`config.mk`:
```
export PLATFORM = ihp-sg13g2
export DESIGN_NAME = multicycle_main_control
export DESIGN_NICKNAME = d
export VERILOG_FILES = /design/src/rtl/cpu_ctrl_pkg.sv /design/src/rtl/multicycle_ctrl_decode.sv /design/src/rtl/multicycle_main_control.sv
export SDC_FILE = /design/constraint.sdc
export NUM_CORES = 1
export LEC_CHECK = 0
export ABC_AREA = 1
export BUFFER_PORTS_ARGS = -buffer_cell sg13g2_buf_2
export CAP_MARGIN = 20
export CORE_AREA = 20 20 83 86
export CTS_BUF_LIST = sg13g2_buf_16
export DETAILED_ROUTE_END_ITERATION = 8
export DIE_AREA = 0 0 103 106
export GPL_ROUTABILITY_DRIVEN = 0
export MAX_ROUTING_LAYER = Metal4
export PLACE_DENSITY = 0.43
export REMOVE_ABC_BUFFERS = 1
export SYNTH_ARGS = -nofsm -noshare
export SYNTH_HDL_FRONTEND = slang
export SYNTH_HIERARCHICAL = 1
export SYNTH_SLANG_ARGS = --single-unit
```
`constraint.sdc`:
```
create_clock -name clk -period 1.5 [get_ports clk]
set_clock_uncertainty 0.2 [all_clocks]
set_input_delay 0.15 -clock clk [delete_from_list [all_inputs] [get_ports clk]]
set_output_delay 0.15 -clock clk [all_outputs]
set_load 0.05 [all_outputs]
```
`src/rtl/cpu_ctrl_pkg.sv`:
```
// Shared definitions for the multi-cycle CPU control path: state codes,
// ALUOp values agreed with the ALU control decoder, operand selects and opcodes.
package cpu_ctrl_pkg;

    typedef enum logic [3:0] {
        S_IDLE     = 4'd0,
        S_FETCH    = 4'd1,
        S_DECODE   = 4'd2,
        S_MEM_ADDR = 4'd3,
        S_MEM_RD   = 4'd4,
        S_MEM_WB   = 4'd5,
        S_MEM_WR   = 4'd6,
        S_EXEC_R   = 4'd7,
        S_ALU_WB   = 4'd8,
        S_BRANCH   = 4'd9,
        S_EXEC_I   = 4'd10
    } state_t;

    localparam logic [1:0] ALUOP_ADD   = 2'b00;
    localparam logic [1:0] ALUOP_SUB   = 2'b01;
    localparam logic [1:0] ALUOP_FUNCT = 2'b10;

    localparam logic [1:0] SRCB_REG  = 2'b00;
    localparam logic [1:0] SRCB_FOUR = 2'b01;
    localparam logic [1:0] SRCB_IMM  = 2'b10;

    localparam logic [6:0] OP_RTYPE  = 7'b0110011;
    localparam logic [6:0] OP_ITYPE  = 7'b0010011;
    localparam logic [6:0] OP_LOAD   = 7'b0000011;
    localparam logic [6:0] OP_STORE  = 7'b0100011;
    localparam logic [6:0] OP_BRANCH = 7'b1100011;

    function automatic logic is_mem_op(input logic [6:0] op);
        return (op == OP_LOAD) || (op == OP_STORE);
    endfunction

endpackage

```
`src/rtl/multicycle_ctrl_decode.sv`:
```
// Combinational state-to-control table for the multi-cycle CPU.
// Only FETCH looks at mem_ready; only pc_en looks at zero.
module multicycle_ctrl_decode
    import cpu_ctrl_pkg::*;
(
    input  state_t     state,
    input  logic       mem_ready,
    input  logic       zero,
    output logic       pc_write,
    output logic       pc_write_cond,
    output logic       pc_en,
    output logic       pc_source,
    output logic       i_or_d,
    output logic       mem_read,
    output logic       mem_write,
    output logic       ir_write,
    output logic       mem_to_reg,
    output logic       reg_write,
    output logic       alu_src_a,
    output logic [1:0] alu_src_b,
    output logic [1:0] alu_op
);

    always_comb begin
        pc_write      = 1'b0;
        pc_write_cond = 1'b0;
        pc_source     = 1'b0;
        i_or_d        = 1'b0;
        mem_read      = 1'b0;
        mem_write     = 1'b0;
        ir_write      = 1'b0;
        mem_to_reg    = 1'b0;
        reg_write     = 1'b0;
        alu_src_a     = 1'b0;
        alu_src_b     = SRCB_REG;
        alu_op        = ALUOP_ADD;
        case (state)
            S_FETCH: begin
                mem_read  = 1'b1;
                alu_src_b = SRCB_FOUR;
                ir_write  = mem_ready;
                pc_write  = mem_ready;
            end
            // PC + imm computed early so BRANCH can load the target from ALUOut
            S_DECODE: alu_src_b = SRCB_IMM;
            S_MEM_ADDR: begin
                alu_src_a = 1'b1;
                alu_src_b = SRCB_IMM;
            end
            S_MEM_RD: begin
                mem_read = 1'b1;
                i_or_d   = 1'b1;
            end
            S_MEM_WB: begin
                reg_write  = 1'b1;
                mem_to_reg = 1'b1;
            end
            S_MEM_WR: begin
                mem_write = 1'b1;
                i_or_d    = 1'b1;
            end
            S_EXEC_R: begin
                alu_src_a = 1'b1;
                alu_op    = ALUOP_FUNCT;
            end
            // addi forces add: imm bit 30 would otherwise look like funct7 of sub
            S_EXEC_I: begin
                alu_src_a = 1'b1;
                alu_src_b = SRCB_IMM;
            end
            S_ALU_WB: reg_write = 1'b1;
            S_BRANCH: begin
                alu_src_a     = 1'b1;
                alu_op        = ALUOP_SUB;
                pc_write_cond = 1'b1;
                pc_source     = 1'b1;
            end
            default: ;
        endcase
    end

    assign pc_en = pc_write | (pc_write_cond & zero);

endmodule

```
`src/rtl/multicycle_main_control.sv`:
```
// Main control FSM for the multi-cycle RV32I-subset CPU: state register and
// next-state logic; control outputs come from multicycle_ctrl_decode.
module multicycle_main_control
    import cpu_ctrl_pkg::*;
(
    input  logic       clk,
    input  logic       rst_n,
    input  logic [6:0] opcode,
    input  logic       zero,
    input  logic       mem_ready,
    output logic       pc_write,
    output logic       pc_write_cond,
    output logic       pc_en,
    output logic       pc_source,
    output logic       i_or_d,
    output logic       mem_read,
    output logic       mem_write,
    output logic       ir_write,
    output logic       mem_to_reg,
    output logic       reg_write,
    output logic       alu_src_a,
    output logic [1:0] alu_src_b,
    output logic [1:0] alu_op,
    output logic       illegal_instr,
    output logic [3:0] state
);

    state_t state_q, state_d;

    always_ff @(posedge clk or negedge rst_n) begin
        if (!rst_n) state_q <= S_IDLE;
        else        state_q <= state_d;
    end

    always_comb begin
        state_d       = state_q;
        illegal_instr = 1'b0;
        case (state_q)
            S_IDLE:   state_d = S_FETCH;
            S_FETCH:  if (mem_ready) state_d = S_DECODE;
            S_DECODE: begin
                if (is_mem_op(opcode))        state_d = S_MEM_ADDR;
                else if (opcode == OP_RTYPE)  state_d = S_EXEC_R;
                else if (opcode == OP_ITYPE)  state_d = S_EXEC_I;
                else if (opcode == OP_BRANCH) state_d = S_BRANCH;
                else begin
                    illegal_instr = 1'b1;
                    state_d       = S_FETCH;
                end
            end
            // IR is stable here; the FETCH fallback only guards a corrupted IR
            S_MEM_ADDR: begin
                if (opcode == OP_LOAD)       state_d = S_MEM_RD;
                else if (opcode == OP_STORE) state_d = S_MEM_WR;
                else                         state_d = S_FETCH;
            end
            S_MEM_RD: if (mem_ready) state_d = S_MEM_WB;
            S_MEM_WB: state_d = S_FETCH;
            S_MEM_WR: if (mem_ready) state_d = S_FETCH;
            S_EXEC_R: state_d = S_ALU_WB;
            S_EXEC_I: state_d = S_ALU_WB;
            S_ALU_WB: state_d = S_FETCH;
            S_BRANCH: state_d = S_FETCH;
            default:  state_d = S_IDLE;
        endcase
    end

    multicycle_ctrl_decode u_decode (
        .state         (state_q),
        .mem_ready     (mem_ready),
        .zero          (zero),
        .pc_write      (pc_write),
        .pc_write_cond (pc_write_cond),
        .pc_en         (pc_en),
        .pc_source     (pc_source),
        .i_or_d        (i_or_d),
        .mem_read      (mem_read),
        .mem_write     (mem_write),
        .ir_write      (ir_write),
        .mem_to_reg    (mem_to_reg),
        .reg_write     (reg_write),
        .alu_src_a     (alu_src_a),
        .alu_src_b     (alu_src_b),
        .alu_op        (alu_op)
    );

    assign state = state_q;

endmodule

```
==> key figures <==
Route
  • DRC viols: 0
  • DR iter-0 viols: 15
  • Via count: 636
  • DR WL/cell: 19.3 um
  • Post-route ant nets: 0
  • Drt pass-1 iters: 4
  • Vias/cell: 4.82
  • Final WL: 2.55 mm

Logic synthesis
  • Synth Warn #: 4
  • Most common cell in the netlist: nand2_1
  • Syn_area_per_cell: 10.0 um^2
  • Ys flop type: dfrbpq_1
  • Post-Synthesis Cell Area: 982 um^2
  • Main area contributors after synthesis: dfrbpq_1 (20%), nand2_1 (19%), nor2_1 (8.1%)
  • Synth area leader: dfrbpq_1
  • Commonest cells in the netlist: nand2_1 (26), inv_1 (12), nor2_1 (11)
  • Unique cell type count in the Yosys netlist: 20
  • Syn Inst Count: 98
  • #FFs+latches synth: 4
  • Sequential-to-total area share from yosys stat: 20.0%
  • Top-area cell type share of the netlist area: 20.0%

STA
  • RSZ-0062 raised after global routing: false
  • Period utilization: 92.4%
  • Highest clock rate: 0.722 GHz
  • Hold Vio Cnt, Final: 0
  • Final setup vio count: 0
  • Max-slew violation count: 0
  • Total Neg Setup Slack: 0 ps
  • Period minus WS final: 1390 ps
  • Worst-margin pin slew: 170 ps
  • Relative slew slack: 93.2%
  • Max-fanout violation count: 0

Pwr
  • Total power: 1400 uW
  • Power Dens Cells: 1000 nW/um^2
  • Pleak: 0.155 uW
  • VDD IR-drop max: 3.74 mV

Die
  • Chip height: 106 um
  • Die width: 103 um
  • DIE AREA: 10900 um^2
  • Top Ports: 31
  • Site Rows: 16
  • N_taps: 0
  • Initial Utilization: 26.0%
  • Core area: 3770 um^2

Worst setup path
  • Critical path, cell by cell: nor3_2, nand2_1, inv_1, nand2_1, nor3_1, buf_2
  • CP endpoint kind: output pin
  • WP depth: 6
  • Critical Path Start Type: register
  • Kind of critical path: reg -> out
  • R2R setup slack: 310 ps
  • Maximum net fanout on the critical path: 8
  • Required @ worst endpoint: 1150 ps
  • Delay-heaviest family, CP: simple AND/OR/NAND/NOR gates
  • CP max-delay cell: dfrbpq_1
  • Worst R2R Path Depth: 8
  • CP Buf/Inv Count: 2
  • Max incr delay on CP: 250 ps
  • Most frequent CP cell: nand2_1
  • Critical path arrival: 1040 ps

Final layout
  • Ant. Diodes: 0
  • Fraction of layout cells with a size suffix above 1: 38.6%
  • Final nets: 145
  • Final Cell Area: 1400 um^2
  • Max reg flops: 4
  • Area Growth Syn to Fin: 42.3%

CTS
  • Postcts setup bufs: 0
  • Clock Latency Late Sink: 120 ps
  • CTS sink count: 4
  • Root buffer cell: buf_16
  • H-tree Lvls: 1
  • Worst-path clk slew: 20 ps
  • Hold buffers post-CTS: 0
  • Clock tree buffer depth: 2
  • Post-CTS sizing: 0
  • Total CTS buffers: 3
  • CTS tree: done

Placement
  • Port bufs: 30
  • Post-DP Area: 1260 um^2
  • Post-DP HPWL: 2.24 mm

Global routing
  • Grt total ovfl: 0
  • Largest net degree at the start of global routing: 9
  • Vias in the first global route: 633
  • First-pass GRT wire length: 3.88 mm
  • Initial antenna violation count: 0
  • Total track usage: 4.70%

Hold path
  • Hold Path Class: in -> async

Status
  • Status: finished, final reports clean

Run
  • Max-Cap Viols: 0
## path summary, 6_finish.rpt
kind / from / end
worst max register to register: state[1] / state[2]
min in group clk: opcode[5] / state[2]
worst max-delay path: state[2] / illegal_instr
max in group asynchronous: rst_n / state[3]
worst min-delay path: rst_n / state[0]
worst min register to register: state[1] / state[1]
## cell usage in the layout, fill, tap and decap left out, drive strengths merged
cell | Yosys | final
a21oi | 4 | 4
a22oi | 1 | 1
and2 | 2 | 2
buf | 3 | 37
dfrbpq | 4 | 4
inv | 16 | 16
nand2 | 28 | 28
nand2b | 6 | 6
nand3 | 8 | 8
nor2 | 17 | 17
nor2b | 3 | 3
nor3 | 4 | 4
o21ai | 2 | 2
## where the power goes
group | switching, uW | internal [uW]
sequential | 32.1 | 205
combinational | 578 | 238
clock | 54.2 | 290
total | 664 | 733
## through the flow
stage,setup slack [ps],hold WS (ps),std cells,util [%]
after detailed placement,214,141,129,33.4
after global routing,43.0,38.0,132,37.0
final,114,34.6,132,37.0
after global placement,202,148,129,33.4
after floorplan,-154,47.0,95,-
after CTS,86.4,36.0,132,37.0
## layer usage
metal   GRT usage [%]  vias to the layer above  wire, um
Metal5              -                        -         0
Metal2           8.51                      264      1410
Metal3           5.33                        2      1140
Metal1              -                      370         -
Metal4              0                        0         2
## logic make-up after synthesis
group / Yosys count / share of synthesized area, %
buffers and inverters: 19 / 12.2
AND/OR/NAND/NOR: 68 / 60.6
AO/OA/AOI/OAI: 7 / 7.21
flip-flops: 4 / 20.0
## final cells by class
class / instances / area [um^2]
inverters: 16 / 98.0
clock buffers: 3 / 136
repair buffers: 34 / 301
fillers: 268 / 2380
multi-input cells: 75 / 666
flip-flops and latches: 4 / 196
(Power assumes the default switching activity.)
